===== src/rtl/mem_port_arbiter.sv =====
// mem_port_arbiter
//   Shares the single dcache port between the instruction-fetch unit (IF) and
//   the load/store unit (LS). A grant is registered in IDLE and held until the
//   owner completes (mem_ready while valid), withdraws its request, or the
//   watchdog expires. Only the owner sees mem_ready / mem_rdata.
//
// Parameters
//   ADDR_W   address width
//   DATA_W   data width (byte-enable width is DATA_W/8)
//   TIMEOUT  max grant cycles waiting for mem_ready; 0 disables the watchdog
//
// Ports
//   clk, rst_n                      clock, synchronous active-low reset
//   if_valid/if_addr                fetch request (read only)
//   if_ready/if_rdata               fetch completion and read data
//   ls_valid/ls_addr/ls_wdata       LSU request
//   ls_byte_enable                  store lanes, all-zero means load
//   ls_ready/ls_rdata               LSU completion and read data
//   mem_valid/mem_addr/mem_wdata    request towards the dcache
//   mem_byte_enable                 lanes towards the dcache
//   mem_ready/mem_rdata             dcache completion pulse and read data
//   err                             one-cycle pulse on watchdog expiry
//
// Build option
//   ARB_ROUND_ROBIN_EN  defined: contention goes to the requester that did not
//                       own the port last. Undefined: LS always wins.
module mem_port_arbiter #(
  parameter int ADDR_W  = 32,
  parameter int DATA_W  = 32,
  parameter int TIMEOUT = 255
) (
  input  logic                  clk,
  input  logic                  rst_n,
  input  logic                  if_valid,
  input  logic [ADDR_W-1:0]     if_addr,
  output logic                  if_ready,
  output logic [DATA_W-1:0]     if_rdata,
  input  logic                  ls_valid,
  input  logic [ADDR_W-1:0]     ls_addr,
  input  logic [DATA_W-1:0]     ls_wdata,
  input  logic [DATA_W/8-1:0]   ls_byte_enable,
  output logic                  ls_ready,
  output logic [DATA_W-1:0]     ls_rdata,
  output logic                  mem_valid,
  output logic [ADDR_W-1:0]     mem_addr,
  output logic [DATA_W-1:0]     mem_wdata,
  output logic [DATA_W/8-1:0]   mem_byte_enable,
  input  logic                  mem_ready,
  input  logic [DATA_W-1:0]     mem_rdata,
  output logic                  err
);

  localparam int CNT_W = (TIMEOUT > 256) ? $clog2(TIMEOUT) : 8;
  localparam logic [CNT_W-1:0] TO_LAST = CNT_W'(TIMEOUT - 1);
  localparam bit WD_EN = (TIMEOUT != 0);

  typedef enum logic [1:0] {
    IDLE     = 2'd0,
    GRANT_IF = 2'd1,
    GRANT_LS = 2'd2
  } state_t;

  state_t             state;
  logic               last_owner_ls;
  logic [CNT_W-1:0]   wait_cnt;

  logic               owner_valid;
  logic               done;
  logic               timeout;
  logic               pick_ls;

  // Arbitration decision, only consulted in IDLE.
`ifdef ARB_ROUND_ROBIN_EN
  always_comb begin
    pick_ls = ls_valid;
    if (ls_valid && if_valid) begin
      pick_ls = !last_owner_ls;
    end
  end
`else
  // Fixed priority: LS wins contention; last_owner is kept but not consulted.
  logic last_owner_unused;
  assign last_owner_unused = last_owner_ls;
  assign pick_ls = ls_valid;
`endif

  always_comb begin
    owner_valid = 1'b0;
    case (state)
      GRANT_IF: owner_valid = if_valid;
      GRANT_LS: owner_valid = ls_valid;
      default:  owner_valid = 1'b0;
    endcase
  end

  assign done    = owner_valid && mem_ready;
  // Completion in the last watchdog cycle takes precedence over expiry.
  assign timeout = WD_EN && owner_valid && !mem_ready && (wait_cnt == TO_LAST);

  // State, ownership history and watchdog.
  always_ff @(posedge clk) begin
    if (!rst_n) begin
      state         <= IDLE;
      last_owner_ls <= 1'b0;
      wait_cnt      <= '0;
    end else begin
      case (state)
        IDLE: begin
          wait_cnt <= '0;
          if (if_valid || ls_valid) begin
            state <= pick_ls ? GRANT_LS : GRANT_IF;
          end
        end
        GRANT_IF, GRANT_LS: begin
          if (!owner_valid || done || timeout) begin
            state         <= IDLE;
            last_owner_ls <= (state == GRANT_LS);
            wait_cnt      <= '0;
          end else begin
            wait_cnt <= wait_cnt + CNT_W'(1);
          end
        end
        default: begin
          state    <= IDLE;
          wait_cnt <= '0;
        end
      endcase
    end
  end

  // Port muxing towards the cache and completion routing back to the owner.
  always_comb begin
    mem_valid       = owner_valid;
    mem_addr        = '0;
    mem_wdata       = '0;
    mem_byte_enable = '0;
    if_ready        = 1'b0;
    if_rdata        = '0;
    ls_ready        = 1'b0;
    ls_rdata        = '0;
    err             = timeout;
    case (state)
      GRANT_IF: begin
        mem_addr = if_addr;
        if (done) begin
          if_ready = 1'b1;
          if_rdata = mem_rdata;
        end
      end
      GRANT_LS: begin
        mem_addr        = ls_addr;
        mem_wdata       = ls_wdata;
        mem_byte_enable = ls_byte_enable;
        if (done) begin
          ls_ready = 1'b1;
          ls_rdata = mem_rdata;
        end
      end
      default: begin
        mem_valid = 1'b0;
      end
    endcase
  end

endmodule


===== config.mk =====
export PLATFORM = ihp-sg13g2
export DESIGN_NAME = mem_port_arbiter
export DESIGN_NICKNAME = d
export VERILOG_FILES = /design/src/rtl/mem_port_arbiter.sv
export SDC_FILE = /design/constraint.sdc
export NUM_CORES = 1
export LEC_CHECK = 0
export BUFFER_PORTS_ARGS = -buffer_cell sg13g2_buf_2
export CORE_MARGIN = 18
export CORE_UTILIZATION = 31
export DETAILED_ROUTE_END_ITERATION = 7
export GPL_ROUTABILITY_DRIVEN = 0
export PLACE_DENSITY = 0.87
export SLEW_MARGIN = 5
export SYNTH_ARGS = -nofsm -noshare
export SYNTH_HDL_FRONTEND = slang
export SYNTH_SLANG_ARGS = --single-unit

===== constraint.sdc =====
create_clock -name clk -period 1.3 [get_ports clk]
set_input_delay 0.195 -clock clk [delete_from_list [all_inputs] [get_ports clk]]
set_output_delay 0.195 -clock clk [all_outputs]
set_load 0.05 [all_outputs]

==> After elaboration in Yosys (flattened, before gate mapping) <==
Index checks and enable logic that the tools add are counted.
{ "totals": {"input_bits": 137, "regBits": 10, "out_inout_bits": 136} }
{ "classes": {"muxes": 15, "reduce_logical": 12, "n_bitwise": 2, "addsub": 1, "n_eq_ne": 5} }
{ "ops": {"columns": ["operator", "n"], "rows": [
  ["2-to-1 mux 32 bit", 4],
  ["case mux 32 bit (2 select lines)", 1],
  ["adder 8 x 1 -> 8 bit, second input constant", 1],
  ["equality test 8 bit, second input constant", 1],
  ["2-to-1 mux 2 bit", 3],
  ["2-to-1 mux 1 bit", 4],
  ["2-to-1 mux 4 bit", 1],
  ["case mux 2 bit (2 select lines)", 1],
  ["logical AND 1 bit", 3],
  ["logical OR 1 bit", 3],
  ["OR reduction 3 bit", 1],
  ["equality test 2 x 1 -> 1 bit, second input constant", 1],
  ["equality test 2 bit, second input constant", 1],
  ["logical NOT 1 bit", 2],
  ["logical NOT 2 bit", 1],
  ["inequality test 2 x 1 -> 1 bit, second input constant", 1],
  ["inequality test 2 bit, second input constant", 1],
  ["inverter 1 bit", 2],
  ["case mux 1 bit (2 select lines)", 1],
  ["AND reduction 2 bit", 1],
  ["OR reduction 2 bit", 1]
]} }

==> Longest topological paths before layout <==
{ "depth": {"depth_word": 7, "mapped_depth": 6, "depth_no_buf": 5} }

==> Worst setup path after synthesis <==
No wires, ideal clock.
{ "synth_timing": {"path_kind": "reg2out", "from": "register wait_cnt[2]", "to": "output err", "required_time_ns": 1.105, "path_buffers": 0, "arrival_ns": 1.004, "path_stages_with_launch": 4, "path_slack_ns": 0.101, "cell_sequence": "dfrbpq_1 -> nand3_1 -> or3_1 -> nor3_1"} }
{ "synth_between": {"elab_chain_cells": 2} }
{ "synth_rtl": {"columns": ["item", "line_no", "rtl"], "rows": [
  ["start, declared", "65", "logic [CNT_W-1:0] wait_cnt;"],
  ["start signal, assigned", "120", "wait_cnt <= wait_cnt + CNT_W'(1);"],
  ["equality test 8 bit", "98", "assign timeout = WD_EN && owner_valid && !mem_ready && (wait_cnt == TO_LAST);"],
  ["logical AND 1 bit", "98", null],
  ["end, declared", "50", "output logic err"]
]} }
No other way between the ends.

==> Worst setup path in the final report <==
{ "layout_timing": {"from": "register state[1]", "to": "output if_rdata[7]"} }
{ "layout_between": {"elab_chain_cells": 5, "elab_cells_between_ends": 6, "cone_classes": "eq/ne: 2; mux: 3; reduce/logical: 1"} }
{ "layout_rtl": {"columns": ["item", "line_no", "rtl"], "rows": [
  ["start, declared", "63", "state_t state;"],
  ["start signal, assigned", "111", "state <= pick_ls ? GRANT_LS : GRANT_IF;"],
  ["equality test 2 bit or equality test 2 x 1 -> 1 bit (tied branches)", null, null],
  ["case mux 1 bit (2 select lines)", "89", "case (state)"],
  ["logical AND 1 bit", "96", "assign done = owner_valid && mem_ready;"],
  ["2-to-1 mux 32 bit", "145", "if (done) begin"],
  ["2-to-1 mux 32 bit *", "142", "case (state)"],
  ["end, declared", "37", "output logic [DATA_W-1:0] if_rdata,"]
]} }
Mark *: on every way between the ends. The rest lies on a longest branch, timed or not.

==> impl_metrics.json <==
{
  "status": "finished, final reports clean",
  "grt_pass1_vias": 2451,
  "max_slew.worst_pin.slew_ns": 0.159,
  "mostFrequentLayoutCell": "buf_2",
  "fin_worst_skew_ns": 0.00204,
  "drc": 0,
  "drv_fanout": 0,
  "grt_overflow_total": 0,
  "fillers": 411,
  "final.period_utilization": 0.970,
  "avgSynthCellArea_um2": 10.8,
  "core_area_um2": 7850,
  "antenna_left": 0,
  "max_stage_delay_ns": 0.21,
  "hold_path_class": "in -> reg",
  "antenna_found_initial": 0,
  "wl_metal3_um": 5510,
  "drt_pass1_iterations": 4,
  "initial_core_util": 0.327,
  "cts.sinks": 10,
  "metal2Wirelength_um": 9200,
  "cts_buffers": 3,
  "row_count": 23,
  "cap_viol_max_count": 0,
  "dieArea_um2": 16100,
  "drive_gt1_frac": 0.564,
  "post_dp_cell_area_um2": 5140,
  "crit_arrival_ns": 1.07,
  "path_class": "reg -> out",
  "crit_slowest_cell": "dfrbpq_2",
  "syn_to_final_growth_pct": 115,
  "peakVddDrop_mv": 3.29,
  "clk_pin_slew_ns": 0.04,
  "p_comb_frac": 0.530,
  "required_ns": 1.11,
  "ios": 273,
  "cp_max_fo": 8,
  "drt_iter0_drc": 172,
  "setup_violations": 0,
  "hold_violations": 0,
  "synth_area_um2": 2560,
  "cp_cell_sequence": "nor2b_1 -> and3_2 -> buf_2 -> and2_1 -> buf_2",
  "clkPwrFrac": 0.119,
  "wl_metal4_um": 985,
  "power_density_nw_per_um2": 220,
  "leakage_uw": 0.195,
  "slew_viol_final": 0,
  "mostFrequentLayoutCells": "buf_2 (257), and2_1 (100), inv_1 (36)",
  "tap_cells": 0,
  "cts_tree": "built",
  "postSynthCellCount": 238,
  "final_cell_area_um2": 5520,
  "yosys.cell_types.count": 23,
  "yosysSeqAreaShare": 0.191,
  "grt_use_total": 0.115,
  "hpwl_um": 13400,
  "routedWlPerCell_um": 29.1,
  "path_common_cell": "buf_2",
  "vias": 2769,
  "clock_latency_ns": 0.17,
  "p_int_uw": 760,
  "min_period_ns": 1.26,
  "grt_max_degree": 9,
  "power.switching_uw": 455,
  "htreeDepth": 1,
  "fmax_mhz": 793,
  "routed_wl_um": 15700,
  "port_buffers": 272,
  "seqPwrFrac": 0.350,
  "insertedDiodeCount": 0,
  "dpl_worst_slack_ns": 0.0829,
  "fin_nets": 678,
  "crit_path_start_kind": "register",
  "die_w_um": 127,
  "grt_first_pass_wirelength_um": 19900,
  "viasPerCell": 5.14,
  "cts.path.max_buffers": 2,
  "cts-root-buf": "buf_4",
  "postLayoutSetupSlackWorst_ns": 0.0386,
  "die_h_um": 127,
  "end_kind": "primary output",
  "slew_headroom": 0.936,
  "synth-seq-cells": 10,
  "ys_warn_count": 1,
  "netSwitchingFraction": 0.375
}
power by group through the flow:
stage	combinational (µW)	clock [µW]	sequential (µW)
floorplan	336	0	428
global placement	599	0	429
detailed placement	609	0	429
CTS	616	146	425
global route	676	157	426
finish	644	145	426
flip-flops by register name (all words and copies together), names as in the netlist:
register  count
state         2
wait_cnt      8
worst paths after layout:
kind | to | startpoint | slack (ns) | cells past startpoint
setup / recovery | if_rdata[7] | state[1]$_SDFFE_PN0P_ | 0.04 | 5
hold / removal | state[1]$_SDFFE_PN0P_ | ls_valid | 0.24 | 3
setup reg to reg | wait_cnt[4]$_SDFF_PP0_ | state[1]$_SDFFE_PN0P_ | 0.23 | 6
hold reg to reg | wait_cnt[6]$_SDFF_PP0_ | wait_cnt[6]$_SDFF_PP0_ | 0.33 | 2
repair_timing:
action,CTS,global route
pin swaps,0,3
hold buffers,0,0
endpoints found under the setup margin,62,88
setup buffers,3,4
gates resized for setup,12,47
endpoints found under the hold margin,0,0
final cells by class:
cell class              instances  area, µm²  area share
clock buffers                   3       43.5     0.00789
flip-flops and latches         10        494      0.0894
inverters                      38        214      0.0388
multi-input cells             171       1670       0.302
tie cells                      10       72.6      0.0131
repair buffers                307       3030       0.549
critical path, delay by kind of cell (launching register included):
family | cells | cell delay [ns]
AND/OR/NAND/NOR | 3 | 0.41
buffers and inverters | 2 | 0.28
flip-flops | 1 | 0.21
kinds of logic after synthesis:
logic type      Yosys count  share of synthesized area
compound gates           34                      0.143
xor+xnor                  7                     0.0397
buf+inv                  56                      0.156
flops                    10                      0.191
other cells               1                    0.00283
simple gates            130                      0.467
synth_stat cells:
cell type / instances / area share
or3_1: 1 / 0.0050
and2_1: 101 / 0.36
buf_1: 10 / 0.028
nor2_2: 1 / 0.0042
inv_1: 37 / 0.079
nor2b_1: 1 / 0.0035
and3_1: 1 / 0.0050
dfrbpq_1: 10 / 0.19
nor2_1: 10 / 0.028
buf_8: 3 / 0.028
buf_2: 5 / 0.018
nand3_1: 2 / 0.0071
nor3_1: 3 / 0.011
nand4_1: 4 / 0.017
xnor2_1: 4 / 0.023
nand3b_1: 3 / 0.015
tiehi: 1 / 0.0028
inv_4: 1 / 0.0042
xor2_1: 3 / 0.017
a22oi_1: 32 / 0.14
nor4_2: 1 / 0.0085
nand2_1: 2 / 0.0057
o21ai_1: 2 / 0.0071
stage by stage:
| stage | power (µW) | utilization | cells | setup TNS (ns) | hold slack [ns] |
|---|---|---|---|---|---|
| global route | 1260 | 0.704 | 539 | -0.192 | 0.270 |
| detailed placement | 1040 | 0.655 | 529 | 0 | 0.315 |
| finish | 1220 | 0.704 | 539 | 0 | 0.244 |
| floorplan | 764 | - | 247 | 0 | 0.291 |
| CTS | 1190 | 0.669 | 535 | 0 | 0.236 |
| global placement | 1030 | 0.655 | 529 | 0 | 0.310 |
routing by layer:
layer,global-route usage,up-vias,part of all wire
Metal5,0,-,0
Metal4,0.00357,0,0.063
Metal3,0.148,125,0.35
Metal2,0.332,1291,0.59
Metal1,-,1353,-
No activity file was read; power rests on OpenSTA's default activity.
